This run uses the IHP SG13G2 PDK with a modified .lib file. The gates' delay, capacitance and power values were changed, so the results differ from those of the original IHP SG13G2. The other PDK files (.lef, .gds, wire RC) are unchanged.

--- src/rtl/aha_apb_pkg.sv ---
// Shared types and constants for the AXI-Lite to APB bridge.
// Used by aha_axi_lite_to_apb and the optional AHA_APB_TIMEOUT_EN counter.
package aha_apb_pkg;

    typedef enum logic [2:0] {
        StIdle,
        StSetup,
        StAccess,
        StWresp,
        StRresp
    } apb_state_e;

    localparam logic [1:0] RESP_OKAY   = 2'b00;
    localparam logic [1:0] RESP_SLVERR = 2'b10;

endpackage

--- src/rtl/aha_apb_timeout_ctr.sv ---
// ACCESS-phase watchdog for aha_axi_lite_to_apb, built only with AHA_APB_TIMEOUT_EN.
// o_expired fires in the ACCESS cycle that would be the LIMIT-th one without PREADY.
module aha_apb_timeout_ctr #(
    parameter int unsigned LIMIT = 255
) (
    input  logic i_clk,
    input  logic i_rst_n,
    input  logic i_clear,
    input  logic i_count,
    output logic o_expired
);

    localparam logic [15:0] LastCount = 16'(LIMIT - 1);

    logic [15:0] r_cnt;

    always_ff @(posedge i_clk or negedge i_rst_n) begin
        if (!i_rst_n) begin
            r_cnt <= '0;
        end else if (i_clear) begin
            r_cnt <= '0;
        end else if (i_count && (r_cnt != 16'hFFFF)) begin
            r_cnt <= r_cnt + 16'd1;
        end
    end

    assign o_expired = i_count && (r_cnt == LastCount);

endmodule

--- src/rtl/aha_axi_lite_to_apb.sv ---
// AXI-Lite slave to APB4 master bridge; one transfer in flight, fair write/read alternation.
// Define AHA_APB_TIMEOUT_EN to bound ACCESS at TIMEOUT_CYCLES and end stuck transfers with SLVERR.
module aha_axi_lite_to_apb
    import aha_apb_pkg::*;
#(
    parameter int unsigned ADDR_WIDTH     = 32,
    parameter int unsigned TIMEOUT_CYCLES = 255
) (
    input  logic                  ACLK,
    input  logic                  ARESETn,
    input  logic [ADDR_WIDTH-1:0] LITE_AWADDR,
    input  logic                  LITE_AWVALID,
    output logic                  LITE_AWREADY,
    input  logic [31:0]           LITE_WDATA,
    input  logic [3:0]            LITE_WSTRB,
    input  logic                  LITE_WVALID,
    output logic                  LITE_WREADY,
    output logic [1:0]            LITE_BRESP,
    output logic                  LITE_BVALID,
    input  logic                  LITE_BREADY,
    input  logic [ADDR_WIDTH-1:0] LITE_ARADDR,
    input  logic                  LITE_ARVALID,
    output logic                  LITE_ARREADY,
    output logic [31:0]           LITE_RDATA,
    output logic [1:0]            LITE_RRESP,
    output logic                  LITE_RVALID,
    input  logic                  LITE_RREADY,
    output logic [ADDR_WIDTH-1:0] PADDR,
    output logic                  PSEL,
    output logic                  PENABLE,
    output logic                  PWRITE,
    output logic [31:0]           PWDATA,
    output logic [3:0]            PSTRB,
    input  logic                  PREADY,
    input  logic [31:0]           PRDATA,
    input  logic                  PSLVERR
);

    if (TIMEOUT_CYCLES < 1 || TIMEOUT_CYCLES > 65535) begin : g_bad_timeout
        $error("TIMEOUT_CYCLES must lie in 1..65535");
    end

    apb_state_e            r_state;
    logic                  r_last_wr;
    logic [ADDR_WIDTH-1:0] r_paddr;
    logic                  r_pwrite;
    logic [31:0]           r_pwdata;
    logic [3:0]            r_pstrb;
    logic                  r_psel;
    logic                  r_penable;
    logic                  r_bvalid;
    logic [1:0]            r_bresp;
    logic                  r_rvalid;
    logic [1:0]            r_rresp;
    logic [31:0]           r_rdata;

    logic       w_idle;
    logic       w_wr_cand;
    logic       w_rd_cand;
    logic       w_grant_wr;
    logic       w_grant_rd;
    logic       w_done;
    logic       w_timeout;
    logic       w_finish;
    logic [1:0] w_resp;

    assign w_idle    = (r_state == StIdle);
    assign w_wr_cand = LITE_AWVALID & LITE_WVALID;
    assign w_rd_cand = LITE_ARVALID;

    // On a tie the channel not granted last time wins.
    assign w_grant_wr = w_idle & w_wr_cand & (~w_rd_cand | ~r_last_wr);
    assign w_grant_rd = w_idle & w_rd_cand & (~w_wr_cand | r_last_wr);

    assign w_done   = (r_state == StAccess) & PREADY;
    assign w_finish = w_done | w_timeout;
    assign w_resp   = (w_done && !PSLVERR) ? RESP_OKAY : RESP_SLVERR;

`ifdef AHA_APB_TIMEOUT_EN
    aha_apb_timeout_ctr #(
        .LIMIT (TIMEOUT_CYCLES)
    ) u_timeout_ctr (
        .i_clk     (ACLK),
        .i_rst_n   (ARESETn),
        .i_clear   (r_state == StSetup),
        .i_count   ((r_state == StAccess) && !PREADY),
        .o_expired (w_timeout)
    );
`else
    assign w_timeout = 1'b0;
`endif

    always_ff @(posedge ACLK or negedge ARESETn) begin
        if (!ARESETn) begin
            r_state   <= StIdle;
            r_last_wr <= 1'b0;
            r_paddr   <= '0;
            r_pwrite  <= 1'b0;
            r_pwdata  <= '0;
            r_pstrb   <= '0;
            r_psel    <= 1'b0;
            r_penable <= 1'b0;
            r_bvalid  <= 1'b0;
            r_bresp   <= RESP_OKAY;
            r_rvalid  <= 1'b0;
            r_rresp   <= RESP_OKAY;
            r_rdata   <= '0;
        end else begin
            unique case (r_state)
                StIdle: begin
                    if (w_grant_wr || w_grant_rd) begin
                        r_state   <= StSetup;
                        r_last_wr <= w_grant_wr;
                        r_paddr   <= w_grant_wr ? LITE_AWADDR : LITE_ARADDR;
                        r_pwrite  <= w_grant_wr;
                        r_pstrb   <= w_grant_wr ? LITE_WSTRB : 4'h0;
                        r_psel    <= 1'b1;
                        if (w_grant_wr) begin
                            r_pwdata <= LITE_WDATA;
                        end
                    end
                end
                StSetup: begin
                    r_penable <= 1'b1;
                    r_state   <= StAccess;
                end
                StAccess: begin
                    if (w_finish) begin
                        r_psel    <= 1'b0;
                        r_penable <= 1'b0;
                        if (r_pwrite) begin
                            r_bvalid <= 1'b1;
                            r_bresp  <= w_resp;
                            r_state  <= StWresp;
                        end else begin
                            r_rvalid <= 1'b1;
                            r_rresp  <= w_resp;
                            r_rdata  <= w_done ? PRDATA : 32'h0;
                            r_state  <= StRresp;
                        end
                    end
                end
                StWresp: begin
                    if (LITE_BREADY) begin
                        r_bvalid <= 1'b0;
                        r_bresp  <= RESP_OKAY;
                        r_state  <= StIdle;
                    end
                end
                StRresp: begin
                    if (LITE_RREADY) begin
                        r_rvalid <= 1'b0;
                        r_rresp  <= RESP_OKAY;
                        r_rdata  <= '0;
                        r_state  <= StIdle;
                    end
                end
                default: r_state <= StIdle;
            endcase
        end
    end

    assign LITE_AWREADY = w_grant_wr;
    assign LITE_WREADY  = w_grant_wr;
    assign LITE_ARREADY = w_grant_rd;
    assign LITE_BVALID  = r_bvalid;
    assign LITE_BRESP   = r_bresp;
    assign LITE_RVALID  = r_rvalid;
    assign LITE_RRESP   = r_rresp;
    assign LITE_RDATA   = r_rdata;
    assign PADDR        = r_paddr;
    assign PSEL         = r_psel;
    assign PENABLE      = r_penable;
    assign PWRITE       = r_pwrite;
    assign PWDATA       = r_pwdata;
    assign PSTRB        = r_pstrb;

endmodule

--- config.mk ---
export PLATFORM = ihp-sg13g2
export DESIGN_NAME = aha_axi_lite_to_apb
export DESIGN_NICKNAME = d
export VERILOG_FILES = /design/src/rtl/aha_apb_pkg.sv /design/src/rtl/aha_apb_timeout_ctr.sv /design/src/rtl/aha_axi_lite_to_apb.sv
export SDC_FILE = /design/constraint.sdc
export NUM_CORES = 1
export LEC_CHECK = 0
export ABC_AREA = 1
export BUFFER_PORTS_ARGS = -buffer_cell sg13g2_buf_4
export CAP_MARGIN = 20
export CORE_AREA = 30 30 177 180
export CTS_CLUSTER_DIAMETER = 60
export DETAILED_ROUTE_END_ITERATION = 16
export DIE_AREA = 0 0 207 210
export HOLD_SLACK_MARGIN = 0.08
export LIB_FILES = /design/modified/sg13g2_stdcell_typ_1p20V_25C.lib
export PLACE_DENSITY = 0.82
export SYNTH_ARGS = -nofsm -noshare
export SYNTH_HDL_FRONTEND = slang
export SYNTH_SLANG_ARGS = --single-unit
--- constraint.sdc ---
create_clock -name ACLK -period 4.5 [get_ports ACLK]
set_input_delay 0.45 -clock ACLK [delete_from_list [all_inputs] [get_ports ACLK]]
set_output_delay 0.45 -clock ACLK [all_outputs]
set_load 0.03 [all_outputs]
--- ihp-sg13g2_excerpts/config.mk ---
# Some lines of ihp-sg13g2/config.mk
# The design's config.mk overrides what is set with ?=.
export DONT_USE_CELLS += \
sg13g2_lgcp_1 \
sg13g2_sighold \
sg13g2_slgcp_1 \
sg13g2_dfrbp_2
export MIN_ROUTING_LAYER    ?= Metal2
export MAX_ROUTING_LAYER    ?= Metal5
--- ihp-sg13g2_excerpts/tech.lef ---
# Some lines of ihp-sg13g2/lef/sg13g2_tech.lef
LAYER Metal1
  TYPE ROUTING ;
  DIRECTION HORIZONTAL ;
  PITCH 0.42 ;
  WIDTH 0.16 ;
END Metal1
LAYER Metal2
  TYPE ROUTING ;
  DIRECTION VERTICAL ;
  PITCH 0.48 ;
  WIDTH 0.20 ;
END Metal2
LAYER Metal3
  TYPE ROUTING ;
  DIRECTION HORIZONTAL ;
  PITCH 0.42 ;
  WIDTH 0.20 ;
END Metal3
LAYER Metal4
  TYPE ROUTING ;
  DIRECTION VERTICAL ;
  PITCH 0.48 ;
  WIDTH 0.20 ;
END Metal4
LAYER Metal5
  TYPE ROUTING ;
  DIRECTION HORIZONTAL ;
  PITCH 0.42 ;
  WIDTH 0.20 ;
END Metal5
# Some lines of ihp-sg13g2/lef/sg13g2_stdcell.lef
SITE CoreSite
  CLASS CORE ;
  SIZE 0.48 BY 3.78 ;
END CoreSite
--- ihp-sg13g2_excerpts/setRC.tcl ---
# Some lines of ihp-sg13g2/setRC.tcl
# Resistance in kohm and capacitance in pF, per um of wire. Final timing uses extracted values instead.
set_layer_rc -layer Metal2 -resistance 2.53519E-03 -capacitance 1.69121E-04
set_layer_rc -layer Metal3 -resistance 1.54329E-03 -capacitance 1.82832E-04
set_layer_rc -layer Metal4 -resistance 6.31424E-04 -capacitance 1.66454E-04
set_layer_rc -layer Metal5 -resistance 6.84051E-04 -capacitance 8.57431E-05
set_wire_rc -signal -resistance 2.07259E-03 -capacitance 1.73072E-04
set_wire_rc -clock -resistance 2.48603E-03 -capacitance 1.44812E-04
--- ihp-sg13g2_excerpts/modified/cells.lib ---
/* Modified .lib (not the original IHP SG13G2 values) */
/* An excerpt, not the whole library; the values are the modified ones that the flow read. Cells:
   for some kinds of gate, the type with the most total area after synthesis of the first run. It
   also covers part of the worst setup path after layout of the first run. Delay tables are given
   for some arcs of that path, cut to the rows and columns near its slews and loads. The other
   tables are samples, cut to their first index points. Other cells, attributes and tables are
   omitted. */
/* /design/modified/sg13g2_stdcell_typ_1p20V_25C.lib (modified) */
library (sg13g2_stdcell_typ_1p20V_25C) {
  delay_model : table_lookup;
  capacitive_load_unit (1,pf);
  leakage_power_unit : "1pW";
  time_unit : "1ns";
  voltage_unit : "1V";
  input_threshold_pct_fall : 50;
  input_threshold_pct_rise : 50;
  nom_voltage : 1.2;
  output_threshold_pct_fall : 50;
  output_threshold_pct_rise : 50;
  slew_lower_threshold_pct_fall : 20;
  slew_lower_threshold_pct_rise : 20;
  slew_upper_threshold_pct_fall : 80;
  slew_upper_threshold_pct_rise : 80;
  power_lut_template (POWER_7x7ds1) {
    variable_1 : input_transition_time;
    variable_2 : total_output_net_capacitance;
  }
  lu_table_template (TIMING_DELAY_7x7ds1) {
    variable_1 : input_net_transition;
    variable_2 : total_output_net_capacitance;
  }
  power_lut_template (passive_POWER_7x1ds1) {
    variable_1 : input_transition_time;
  }
  cell (sg13g2_a21oi_1) {
    area : 9.072;
    cell_leakage_power : 151.11;
    pin (Y) {
      direction : "output";
      function : "!((A1*A2)+B1)";
      max_capacitance : 0.3;
      timing () {
        related_pin : "A1";
        timing_sense : negative_unate;
        timing_type : combinational;
        cell_rise (TIMING_DELAY_7x7ds1) {
          index_1 ("0.0186, 0.0966, 0.174");
          index_2 ("0.001, 0.0234, 0.039");
          values ( \
            "0.0455029, 0.173342, 0.260674", \
            "0.0704684, 0.204827, 0.29257", \
            "0.0841345, 0.231298, 0.320158" \
          );
        }
      }
      internal_power () {
        related_pin : "B1";
        rise_power (POWER_7x7ds1) {
          index_1 ("0.0186, 0.0966, 0.174");
          index_2 ("0.001, 0.0234, 0.039");
          values ( \
            "0.00379222, 0.00454885, 0.00447905", \
            "0.0036917, 0.00412802, 0.00420924", \
            "0.00395211, 0.00399857, 0.00409919" \
          );
        }
      }
    }
    pin (A1) {
      direction : "input";
      capacitance : 0.00310434;
      rise_capacitance : 0.0030755;
      fall_capacitance : 0.00313318;
    }
    pin (A2) {
      direction : "input";
      capacitance : 0.00314097;
      rise_capacitance : 0.00318869;
      fall_capacitance : 0.00309325;
    }
    pin (B1) {
      direction : "input";
      capacitance : 0.00296464;
      rise_capacitance : 0.00303726;
      fall_capacitance : 0.00289202;
    }
  }
  cell (sg13g2_and2_1) {
    area : 9.072;
    cell_leakage_power : 156.875;
    pin (X) {
      direction : "output";
      function : "(A*B)";
      max_capacitance : 0.3;
      timing () {
        related_pin : "A";
        timing_sense : positive_unate;
        timing_type : combinational;
        cell_rise (TIMING_DELAY_7x7ds1) {
          index_1 ("0.0186, 0.0966");
          index_2 ("0.001, 0.0234");
          values ( \
            "0.0696124, 0.141836", \
            "0.103412, 0.176657" \
          );
        }
      }
    }
    pin (A) {
      direction : "input";
      capacitance : 0.00244086;
      rise_capacitance : 0.0024426;
      fall_capacitance : 0.00243911;
    }
    pin (B) {
      direction : "input";
      capacitance : 0.00243468;
      rise_capacitance : 0.00248592;
      fall_capacitance : 0.00238343;
    }
  }
  cell (sg13g2_buf_1) {
    area : 7.2576;
    pin (X) {
      direction : "output";
      function : "A";
      max_capacitance : 0.3;
      timing () {
        related_pin : "A";
        timing_sense : positive_unate;
        timing_type : combinational;
        cell_fall (TIMING_DELAY_7x7ds1) {
          index_1 ("0.0966, 0.174");
          index_2 ("0.0234, 0.039, 0.0648");
          values ( \
            "0.214625, 0.267398, 0.354133", \
            "0.246831, 0.299768, 0.386734" \
          );
        }
      }
    }
    pin (A) {
      direction : "input";
      capacitance : 0.00224076;
      rise_capacitance : 0.0022698;
      fall_capacitance : 0.00221171;
    }
  }
  cell (sg13g2_buf_4) {
    area : 14.5152;
    pin (X) {
      direction : "output";
      function : "A";
      max_capacitance : 1.2;
      timing () {
        related_pin : "A";
        timing_sense : positive_unate;
        timing_type : combinational;
        cell_rise (TIMING_DELAY_7x7ds1) {
          index_1 ("0.0966, 0.174");
          index_2 ("0.001, 0.0936, 0.156");
          values ( \
            "0.169969, 0.285925, 0.352052", \
            "0.214524, 0.334214, 0.400087" \
          );
        }
      }
    }
    pin (A) {
      direction : "input";
      capacitance : 0.00366513;
      rise_capacitance : 0.00382061;
      fall_capacitance : 0.00350966;
    }
  }
  cell (sg13g2_buf_8) {
    area : 23.5872;
    cell_leakage_power : 782.74;
    pin (X) {
      direction : "output";
      function : "A";
      max_capacitance : 2.4;
    }
    pin (A) {
      direction : "input";
      capacitance : 0.00848012;
      rise_capacitance : 0.00862176;
      fall_capacitance : 0.00833849;
    }
  }
  cell (sg13g2_dfrbpq_1) {
    area : 48.9888;
    cell_leakage_power : 454.359;
    pin (Q) {
      direction : "output";
      function : "IQ";
      max_capacitance : 0.3;
      timing () {
        related_pin : "CLK";
        timing_sense : non_unate;
        timing_type : rising_edge;
        cell_fall (TIMING_DELAY_7x7ds1) {
          index_1 ("0.0186, 0.0966, 0.174");
          index_2 ("0.0234, 0.039");
          values ( \
            "0.359683, 0.419217", \
            "0.424587, 0.484357", \
            "0.468024, 0.527729" \
          );
        }
      }
    }
    pin (CLK) {
      direction : "input";
      capacitance : 0.00324053;
      rise_capacitance : 0.00347414;
      fall_capacitance : 0.00296797;
      internal_power () {
        rise_power (passive_POWER_7x1ds1) {
          index_1 ("0.0186, 0.0966, 0.174");
          values ( \
            "0.0150236, 0.0144983, 0.0145342" \
          );
        }
      }
    }
    pin (D) {
      direction : "input";
      capacitance : 0.00166096;
      rise_capacitance : 0.00164915;
      fall_capacitance : 0.00167277;
    }
    pin (RESET_B) {
      direction : "input";
      capacitance : 0.00595139;
      rise_capacitance : 0.00596301;
      fall_capacitance : 0.0059417;
    }
    ff (IQ,IQN) {
      clear : "RESET_B'";
      clocked_on : "CLK";
      next_state : "D";
    }
  }
  cell (sg13g2_inv_1) {
    area : 5.4432;
    cell_leakage_power : 53.5527;
    pin (Y) {
      direction : "output";
      function : "!(A)";
      max_capacitance : 0.3;
    }
    pin (A) {
      direction : "input";
      capacitance : 0.0028101;
      rise_capacitance : 0.00286082;
      fall_capacitance : 0.0027594;
    }
  }
  cell (sg13g2_inv_2) {
    area : 7.2576;
    pin (Y) {
      direction : "output";
      function : "!(A)";
      max_capacitance : 0.6;
      timing () {
        related_pin : "A";
        timing_sense : negative_unate;
        timing_type : combinational;
        cell_rise (TIMING_DELAY_7x7ds1) {
          index_1 ("0.0186, 0.0966, 0.174");
          index_2 ("0.001, 0.0468");
          values ( \
            "0.0266439, 0.12561", \
            "0.0501586, 0.188807", \
            "0.0615765, 0.238556" \
          );
        }
      }
    }
    pin (A) {
      direction : "input";
      capacitance : 0.00556138;
      rise_capacitance : 0.00566087;
      fall_capacitance : 0.00546188;
    }
  }
  cell (sg13g2_nand2_1) {
    area : 7.2576;
    cell_leakage_power : 121.868;
    pin (Y) {
      direction : "output";
      function : "!(A*B)";
      max_capacitance : 0.3;
      timing () {
        related_pin : "A";
        timing_sense : negative_unate;
        timing_type : combinational;
        cell_fall (TIMING_DELAY_7x7ds1) {
          index_1 ("0.174, 0.3294");
          index_2 ("0.001, 0.0234, 0.039");
          values ( \
            "0.0848468, 0.259545, 0.348545", \
            "0.107501, 0.33173, 0.436139" \
          );
        }
      }
    }
    pin (A) {
      direction : "input";
      capacitance : 0.00305909;
      rise_capacitance : 0.0031033;
      fall_capacitance : 0.00301487;
    }
    pin (B) {
      direction : "input";
      capacitance : 0.00315681;
      rise_capacitance : 0.00328179;
      fall_capacitance : 0.00303181;
    }
  }
  cell (sg13g2_nor2_1) {
    area : 7.2576;
    cell_leakage_power : 109.459;
    pin (Y) {
      direction : "output";
      function : "!(A+B)";
      max_capacitance : 0.3;
      internal_power () {
        related_pin : "B";
        rise_power (POWER_7x7ds1) {
          index_1 ("0.0186, 0.0966, 0.174");
          index_2 ("0.001, 0.0234");
          values ( \
            "0.00410083, 0.00486785", \
            "0.00394768, 0.00440284", \
            "0.00423057, 0.00436223" \
          );
        }
      }
    }
    pin (A) {
      direction : "input";
      capacitance : 0.00243254;
      rise_capacitance : 0.00240974;
      fall_capacitance : 0.00245534;
    }
    pin (B) {
      direction : "input";
      capacitance : 0.00233525;
      rise_capacitance : 0.00239422;
      fall_capacitance : 0.00227627;
    }
  }
  cell (sg13g2_nor3_2) {
    area : 16.3296;
    pin (Y) {
      direction : "output";
      function : "!(A+B+C)";
      max_capacitance : 0.6;
      timing () {
        related_pin : "B";
        timing_sense : negative_unate;
        timing_type : combinational;
        cell_rise (TIMING_DELAY_7x7ds1) {
          index_1 ("0.0966, 0.174");
          index_2 ("0.001, 0.0468");
          values ( \
            "0.145467, 0.486535", \
            "0.169202, 0.52922" \
          );
        }
      }
    }
    pin (A) {
      direction : "input";
      capacitance : 0.00460775;
      rise_capacitance : 0.00455513;
      fall_capacitance : 0.00466038;
    }
    pin (B) {
      direction : "input";
      capacitance : 0.00460144;
      rise_capacitance : 0.00460012;
      fall_capacitance : 0.00460275;
    }
    pin (C) {
      direction : "input";
      capacitance : 0.00445748;
      rise_capacitance : 0.00459452;
      fall_capacitance : 0.00432043;
    }
  }
  cell (sg13g2_o21ai_1) {
    area : 9.072;
    cell_leakage_power : 134.238;
    pin (Y) {
      direction : "output";
      function : "!((A1+A2)*B1)";
      max_capacitance : 0.3;
      timing () {
        related_pin : "A1";
        timing_sense : negative_unate;
        timing_type : combinational;
        cell_rise (TIMING_DELAY_7x7ds1) {
          index_1 ("0.0186, 0.0966");
          index_2 ("0.001, 0.0234");
          values ( \
            "0.0802098, 0.268352", \
            "0.114418, 0.307238" \
          );
        }
      }
    }
    pin (A1) {
      direction : "input";
      capacitance : 0.00370871;
      rise_capacitance : 0.0038106;
      fall_capacitance : 0.00360681;
    }
    pin (A2) {
      direction : "input";
      capacitance : 0.00367466;
      rise_capacitance : 0.00388029;
      fall_capacitance : 0.00346903;
    }
    pin (B1) {
      direction : "input";
      capacitance : 0.00353059;
      rise_capacitance : 0.00362958;
      fall_capacitance : 0.0034316;
    }
  }
  cell (sg13g2_tielo) {
    area : 7.2576;
    cell_leakage_power : 73.467;
    pin (L_LO) {
      direction : "output";
      function : "0";
    }
  }
}
(results with the modified .lib)
* Cells and area after synthesis of the first run, for the excerpt's cell types *
instances and area
  cell type         number  total area (sq um)
  dfrbpq_1          110     5388.8
  a21oi_1           100     907.2
  nor2_1            69      500.8
  inv_1             83      451.8
  nand2_1           58      420.9
  o21ai_1           40      362.9
  buf_8             13      306.6
  and2_1            33      299.4
  buf_4             9       130.6
  buf_1             6       43.5
  nor3_2            1       16.3
  inv_2             1       7.3
  tielo             1       7.3
  other types (10)  56      633.2
  total             580     9476.6

* Slew, load and delay along the final worst setup path of the first run *
Extracted parasitics: loads include the wires, and delays are computed at the effective capacitance, not at the whole load.

launch
  path type = flip-flop to output port
  launch clock arrival = 0.4713 ns

arcs
  cell type  pins    edge in and out  input wire delay (ns)  input slew (ns)  fanout  load capacitance (pF)  arc delay (ns)
  dfrbpq_1   CLK->Q  rise->fall       0.0000                 0.0513           5       0.0280                 0.4042
  nor3_2     B->Y    fall->rise       0.0005                 0.1574           4       0.0168                 0.2866
  nand2_1    A->Y    rise->fall       0.0002                 0.2383           3       0.0120                 0.1898
  buf_1      A->X    fall->fall       0.0001                 0.1483           8       0.0342                 0.2722
  inv_2      A->Y    fall->rise       0.0008                 0.1691           6       0.0300                 0.1708
  buf_4      A->X    rise->rise       0.0002                 0.1449           1       0.0409                 0.2482

end of the path
  arrival time = 2.0458 ns
  required time = 4.0500 ns
  setup slack = 2.0042 ns

(results with the modified .lib)
==> results of run 1 <==
power groups by stage:
stage | registers [mW] | logic, mW | clock network, mW
2_1_floorplan | 3.17 | 0.855 | 0
3_3_place_gp | 2.79 | 2.12 | 0
3_5_place_dp | 2.80 | 2.15 | 0
4_1_cts | 2.78 | 2.16 | 1.23
5_1_grt | 2.81 | 2.28 | 1.27
6_report | 2.78 | 2.14 | 1.22
cells by family (layout without fill, tap and decap cells):
logic type / after synthesis / after routing / synth area share
flops: 110 / 110 / 0.569
buf+inv: 122 / 416 / 0.120
simple gates: 205 / 205 / 0.173
compound gates: 142 / 142 / 0.137
other cells: 1 / 2 / 0.000766
registers in the layout (all words and copies together) (netlist names):
register,flops
LITE_RDATA,32
LITE_BVALID,1
PSEL,1
PWRITE,1
PWDATA,32
LITE_BRESP,1
LITE_RRESP,1
PSTRB,4
PENABLE,1
LITE_RVALID,1
PADDR,32
r_state,3
critical path: stages (launching register included):
cell and delay [ns]:
dfrbpq_1 0.40, nor3_2 0.29, nand2_1 0.19, buf_1 0.27
inv_2 0.17, buf_4 0.25
metal layers:
layer,vias up,track usage
Metal1,2485,-
Metal2,2005,0.199
Metal3,54,0.121
Metal4,0,0.00268
Metal5,-,0
cells in the final DEF (no fill, tap or decap), drive strengths merged:
cell type and count:
nor3 1, nand3b 1, buf 332, nor2b 33
tielo 2, nand2b 1, a21o 1, a21oi 101
nand3 7, nand2 59, inv 84, and2 33
dfrbpq 110, nor2 70, o21ai 40
cell type report:
class	count	share of cell area
inverters	84	0.0336
tie cells	2	0.00106
flip-flops and latches	110	0.394
multi-input cells	347	0.215
clock buffers	19	0.0569
repair buffers	313	0.299
stage by stage:
stage / cells / instance area (um^2) / worst slack (ns)
final: 875 / 13700 / 2.00
after global routing: 875 / 13700 / 1.79
after CTS: 875 / 13700 / 1.98
after detailed placement: 856 / 12900 / 2.04
after global placement: 856 / 12900 / 2.15
after floorplan: 581 / 9480 / 2.66
final timing paths:
check / start / endpoint / slack, ns / depth (start not counted)
max in group asynchronous: ARESETn / LITE_RDATA[0] / 2.85 / 4
min in group asynchronous: ARESETn / LITE_RDATA[29] / 0.32 / 1
worst max-delay path: r_state[2] / LITE_AWREADY / 2.00 / 5
worst min register to register: PWDATA[17] / PWDATA[17] / 0.49 / 2
worst max register to register: r_state[2] / PADDR[8] / 2.02 / 9
worst min-delay path: LITE_WSTRB[2] / PSTRB[2] / 0.22 / 3
==> impl_metrics.json, run 1 <==
{
  "insertion_delay_ns": 0.48,
  "grt_max_degree": 17,
  "register_area_um2": 5390,
  "cts_max_level": 4,
  "die_y_um": 210,
  "cap_violations": 0,
  "antenna_found_initial": 0,
  "grtUsageTotal": 0.0789,
  "finalSetupTns_ns": 0,
  "multi_input_area_um2": 2940,
  "synthTopCellsByArea": "dfrbpq_1 (57%), a21oi_1 (9.6%), nor2_1 (5.3%), inv_1 (4.8%), nand2_1 (4.4%)",
  "yosys_warnings": 1,
  "fin_crit_sh": 0.555,
  "timing.slew.headroom": 0.845,
  "hold_buffers": 0,
  "pwr_density_cell_nw_per_um2": 449,
  "post-route-util": 0.633,
  "ios": 253,
  "yosysTopAreaCellShare": 0.569,
  "period_minus_slack_ns": 2.50,
  "clkPwrFrac": 0.199,
  "cts_inserted_buffers": 17,
  "skew_ns": 0.00613,
  "drive_gt1_frac": 0.314,
  "synth-seq-area-share": 0.569,
  "hpwl_mm": 22.1,
  "fp.dieW_um": 207,
  "worstPathMaxFanout": 8,
  "dr.pass1.iters": 4,
  "grt_pass1_wl_mm": 37.4,
  "crit_type": "reg2out",
  "io_buffers": 250,
  "status": "finished, violations left",
  "clkSlewWorstSetupHoldPaths_ns": 0.05,
  "ant_nets": 0,
  "wl_per_cell_um": 29.4,
  "finalHoldViolations": 0,
  "final_max_slew_viol_count": 0,
  "cts_setup_buffers": 0,
  "worstPathArrival_ns": 2.05,
  "die_area_um2": 43500,
  "gp_congestion": 0.621,
  "power_frac_comb": 0.348,
  "cp-end-kind": "output port",
  "crit_required_ns": 4.05,
  "num_vias": 4544,
  "cts_resized": 0,
  "rows": 39,
  "synthTopCellsByCount": "dfrbpq_1 (110), a21oi_1 (100), inv_1 (83)",
  "wl_metal3_mm": 11.3,
  "ys_ff_latch": 110,
  "hold_ws_ns": 0.216,
  "power.leakage_nw": 740,
  "startpoint_type": "flip-flop",
  "vdd_drop_max_uv": 5960,
  "synth_largest_area_cell": "dfrbpq_1",
  "top_layer": "Metal4",
  "drt_iter0_drc": 230,
  "hp-class": "in2reg",
  "numClockSinks": 110,
  "setup_viol": 0,
  "viasPerCell": 5.19,
  "wl_metal2_mm": 14.0,
  "coreArea_um2": 21600,
  "failed_checks": "max-fanout violations",
  "start_util": 0.439,
  "finalNetCount": 1016,
  "synth_cell_types": 23,
  "drcViolationCount": 0,
  "finalPower_mw": 6.13,
  "cts_root_buf": "buf_8",
  "syn_to_final_growth_pct": 44.2,
  "nWellTaps": 0,
  "synth.most_common_cell": "dfrbpq_1",
  "p_seq_frac": 0.453,
  "wl_metal4_um": 459,
  "grt_setup_unrepaired": "false",
  "num-fill-cells": 1084,
  "fmax_mhz": 401,
  "yosys_most_used_dff": "dfrbpq_1",
  "p_switching_mw": 1.42,
  "grt_pass1_vias": 4776,
  "worst_pin_slew_ns": 0.390,
  "wl_mm": 25.7,
  "antennaDiodeCount": 0,
  "syn_avg_cell_area_um2": 16.3,
  "drv_fanout": 1,
  "p_int_mw": 4.72,
  "grt_overflow_total": 0,
  "syn_inst": 580,
  "p_sw_frac": 0.231,
  "synth_area_um2": 9480,
  "cts.path.max_buffers": 2,
  "cts_tree": "done"
}
No activity file was read; power rests on OpenSTA's default activity.
==> run 2, diff against run 1 <==
Clock period 4.5 ns to 2.3 ns, I/O delays scaled along.
(results with the modified .lib)
==> impl_metrics.json, run 2 (same netlist as run 1, synthesis figures left out) <==
{
  "finalNetCount": 1134,
  "clkSlewWorstSetupHoldPaths_ns": 0.05,
  "grt_max_degree": 17,
  "ant_nets": 0,
  "hold_ws_ns": 0.0989,
  "pwr_density_cell_nw_per_um2": 800,
  "cts_max_level": 4,
  "cts_inserted_buffers": 17,
  "wl_metal4_mm": 1.20,
  "r2r_setup_slack_ns": 0.18,
  "insertion_delay_ns": 0.48,
  "fp.dieW_um": 207,
  "fin_crit_sh": 0.955,
  "grt_pass1_vias": 5521,
  "antennaDiodeCount": 0,
  "crit_required_ns": 2.07,
  "worstPathMaxFanout": 7,
  "final_cell_area_um2": 15500,
  "worst_pin_slew_ns": 0.406,
  "cap_violations": 0,
  "num_vias": 5455,
  "syn_to_final_growth_pct": 63.4,
  "vdd_drop_max_uv": 9530,
  "coreArea_um2": 21600,
  "final_cell_mix": "buf_4 (256), dfrbpq_1 (107), a21oi_1 (100), dlygate4sd3_1 (100), inv_1 (83)",
  "hp-start": "LITE_AWADDR[4]",
  "post-route-util": 0.717,
  "grt_overflow_total": 0,
  "drcViolationCount": 0,
  "grt_pass1_wl_mm": 44.6,
  "wl_metal2_mm": 17.0,
  "power.leakage_nw": 658,
  "numClockSinks": 110,
  "ios": 253,
  "grt_setup_unrepaired": "true",
  "cts.path.max_buffers": 2,
  "fmax_mhz": 455,
  "final_max_slew_viol_count": 0,
  "r2r_end": "LITE_RDATA[19]",
  "worstPathArrival_ns": 1.97,
  "placed_cell_area_um2": 13000,
  "timing.rr.start": "r_state[2]",
  "hp-class": "in2reg",
  "cts_tree": "done",
  "start_util": 0.439,
  "skew_ns": 0.00845,
  "drv_fanout": 1,
  "cp-end-kind": "output port",
  "die_y_um": 210,
  "startpoint": "r_state[2]",
  "top_layer": "Metal5",
  "instances_no_fill": 993,
  "status": "finished, violations left",
  "io_buffers": 250,
  "drive_gt1_frac": 0.291,
  "drt_iter0_drc": 384,
  "period_minus_slack_ns": 2.20,
  "timing.slew.headroom": 0.838,
  "place_inst": 873,
  "hpwl_mm": 22.4,
  "grtUsageTotal": 0.0935,
  "crit_type": "reg2out",
  "die_area_um2": 43500,
  "setup_viol": 0,
  "hold_depth": 4,
  "cts_root_buf": "buf_8",
  "dr.pass1.iters": 4,
  "mostFrequentLayoutCell": "buf_4",
  "finalHoldViolations": 0,
  "viasPerCell": 5.49,
  "wl_metal3_mm": 12.4,
  "rr_worst_depth": 10,
  "rows": 39,
  "finalPower_mw": 12.4,
  "gp_congestion": 0.612,
  "nWellTaps": 0,
  "failed_checks": "max-fanout violations",
  "wl_per_cell_um": 30.8,
  "wl_mm": 30.6,
  "startpoint_type": "flip-flop",
  "antenna_found_initial": 0,
  "whs_endpoint": "PADDR[4]"
}
-- run 2: worst max-delay path, cell delays in order, from the launching register on --
cell and delay [ns]:
dfrbpq_2 0.37, nor3_2 0.26, nand2_2 0.13, buf_4 0.18, buf_2 0.18, inv_2 0.14, buf_4 0.23
-- run 2: final cells by class --
cell class | instances | area (um^2)
sequential | 110 | 5390
inverter | 84 | 459
timing repair buffer | 431 | 5890
fill | 890 | 6100
multi-input combinational | 347 | 2940
clock buffer | 19 | 778
tie | 2 | 14.5
-- run 2: per-stage QoR --
step	setup WS, ns	TNS [ns]
after CTS	0.0532	0
after detailed placement	0.142	0
after floorplan	0.671	0
final	0.104	0
after global placement	0.401	0
after global routing	-0.0726	-0.151
-- run 2: routing by layer --
metal	GRT usage	up-vias
Metal5	0	-
Metal4	0.00486	2
Metal3	0.132	172
Metal2	0.249	2565
Metal1	-	2716
-- run 2: what timing repair did --
| action | 4_1_cts | 5_1_grt |
|---|---|---|
| gates resized for setup | 1 | 6 |
| endpoints found under the setup margin | 2 | 7 |
| cloned | 0 | 0 |
| hold buffers | 98 | 2 |
| setup buffers | 1 | 0 |
| pin swaps | 1 | 1 |
| hold endpoints to repair | 97 | 2 |
-- run 2: worst max path at each step --
stage | end | slack, ns
floorplan | PADDR[11] | 0.67
global placement | LITE_RDATA[20] | 0.40
detailed placement | LITE_RDATA[13] | 0.14
CTS | LITE_WREADY | 0.05
global route | LITE_WREADY | -0.07
finish | LITE_WREADY | 0.10
-- run 2: report_power, final --
group          switching, mW  internal, mW  total, mW
Combinational           2.02          2.50       4.52
Clock                  0.576          1.83       2.40
Sequential             0.330          5.13       5.46
==> run 3, diff against run 2 <==
Settings changed: REMOVE_ABC_BUFFERS set to 1.
(results with the modified .lib)
==> impl_metrics.json, run 3 (same netlist as run 1, synthesis figures left out) <==
{
  "period_minus_slack_ns": 2.15,
  "skew_ns": 0.00702,
  "wl_metal3_mm": 14.1,
  "hpwl_mm": 22.6,
  "cts_inserted_buffers": 17,
  "io_buffers": 250,
  "fin_crit_sh": 0.936,
  "post-route-util": 0.719,
  "coreArea_um2": 21600,
  "finalPower_mw": 12.5,
  "worst_pin_slew_ns": 0.397,
  "cts.path.max_buffers": 2,
  "cts_tree": "done",
  "setup_viol": 0,
  "grt_max_degree": 17,
  "finalSetupTns_ns": 0,
  "drt_iter0_drc": 305,
  "num-fill-cells": 902,
  "hp-start": "LITE_ARADDR[8]",
  "clkSlewWorstSetupHoldPaths_ns": 0.05,
  "vdd_drop_max_uv": 7220,
  "rows": 39,
  "rr_worst_depth": 9,
  "gp_congestion": 0.617,
  "cts_max_level": 4,
  "r2r_end": "PADDR[21]",
  "drv_fanout": 1,
  "drive_gt1_frac": 0.295,
  "cp-end-kind": "output port",
  "drcViolationCount": 0,
  "fmax_mhz": 465,
  "viasPerCell": 5.27,
  "worstPathArrival_ns": 1.92,
  "grtUsageTotal": 0.0934,
  "timing.rr.start": "r_state[0]",
  "nWellTaps": 0,
  "hold_depth": 3,
  "grt_overflow_total": 0,
  "timing.slew.headroom": 0.842,
  "crit_required_ns": 2.07,
  "pwr_density_cell_nw_per_um2": 805,
  "grt_setup_unrepaired": "false",
  "placed_cell_area_um2": 13100,
  "whs_endpoint": "PADDR[8]",
  "num_vias": 5221,
  "fp.dieW_um": 207,
  "mostFrequentLayoutCell": "buf_4",
  "r2r_setup_slack_ns": 0.18,
  "wl_metal2_mm": 16.4,
  "die_area_um2": 43500,
  "cap_violations": 0,
  "place_inst": 873,
  "hp-class": "in2reg",
  "grt_pass1_vias": 5435,
  "final_cell_mix": "buf_4 (252), dfrbpq_1 (109), a21oi_1 (100), dlygate4sd3_1 (98), inv_1 (83)",
  "die_y_um": 210,
  "final_cell_area_um2": 15500,
  "numClockSinks": 110,
  "dr.pass1.iters": 6,
  "wl_mm": 31.1,
  "finalHoldViolations": 0,
  "final_max_slew_viol_count": 0,
  "crit_type": "reg2out",
  "startpoint_type": "flip-flop",
  "worstPathMaxFanout": 7,
  "failed_checks": "max-fanout violations",
  "ios": 253,
  "wl_per_cell_um": 31.4,
  "start_util": 0.439,
  "cts_root_buf": "buf_8",
  "antennaDiodeCount": 0,
  "ant_nets": 0,
  "wl_metal4_um": 612,
  "antenna_found_initial": 0,
  "syn_to_final_growth_pct": 63.7,
  "finalNetCount": 1132,
  "insertion_delay_ns": 0.48,
  "instances_no_fill": 991,
  "grt_pass1_wl_mm": 44.4,
  "status": "finished, violations left",
  "power.leakage_nw": 659
}
==> run 3: cell count changes in the layout (fill, tap and decap cells not counted), sizes merged <==
cell / previous run / this run
dlygate4sd3: 100 / 98
==> run 3: what timing repair did <==
item,CTS,global route
hold endpoints to repair,98,0
setup buffers,1,0
hold buffers,98,0
pin swaps,1,0
endpoints found under the setup margin,2,3
gates resized for setup,1,4
==> run 3: area by class of cell <==
class / count / area [um^2] / share of cell area
timing repair buffer: 429 / 5920 / 0.382
sequential: 110 / 5390 / 0.348
multi-input combinational: 347 / 2940 / 0.190
clock buffer: 19 / 778 / 0.0502
inverter: 84 / 463 / 0.0298
tie: 2 / 14.5 / 0.000936
==> run 3: how the worst max path moves through the flow <==
stage	end	from	slack [ns]	cells after the start
2_1_floorplan	PADDR[0]	r_state[1]	-2.36	5
3_3_place_gp	PWDATA[10]	r_state[1]	0.33	8
3_5_place_dp	PWDATA[10]	r_state[1]	0.27	8
4_1_cts	LITE_AWREADY	r_state[1]	0.03	6
5_1_grt	PADDR[16]	r_state[0]	0.008	9
6_report	LITE_WREADY	r_state[0]	0.15	6
==> run 3: where the power goes <==
part / internal (mW) / switching, mW / total [mW]
registers: 5.13 / 0.348 / 5.48
logic: 2.58 / 2.02 / 4.60
clock network: 1.82 / 0.592 / 2.42
total: 9.53 / 2.96 / 12.5
==> run 3: metal layers <==
layer,GRT usage,vias up,part of all wire
Metal3,0.151,104,0.45
Metal1,-,2719,-
Metal4,0.000298,0,0.020
Metal2,0.230,2398,0.53
Metal5,0,-,0
==> run 3: worst max-delay path: stages, from the launching register on <==
cell and delay (ns):
dfrbpq_1 0.38, nor3_2 0.24, nand2_2 0.12, buf_4 0.19, buf_2 0.19, inv_4 0.11, buf_4 0.21
==> run 3: metrics by stage <==
stage / hold slack [ns] / setup WS (ns)
4_1_cts: 0.0805 / 0.0342
5_1_grt: 0.0809 / 0.00819
3_3_place_gp: 0.458 / 0.325
2_1_floorplan: 0.382 / -2.36
6_report: 0.0770 / 0.148
3_5_place_dp: 0.463 / 0.269
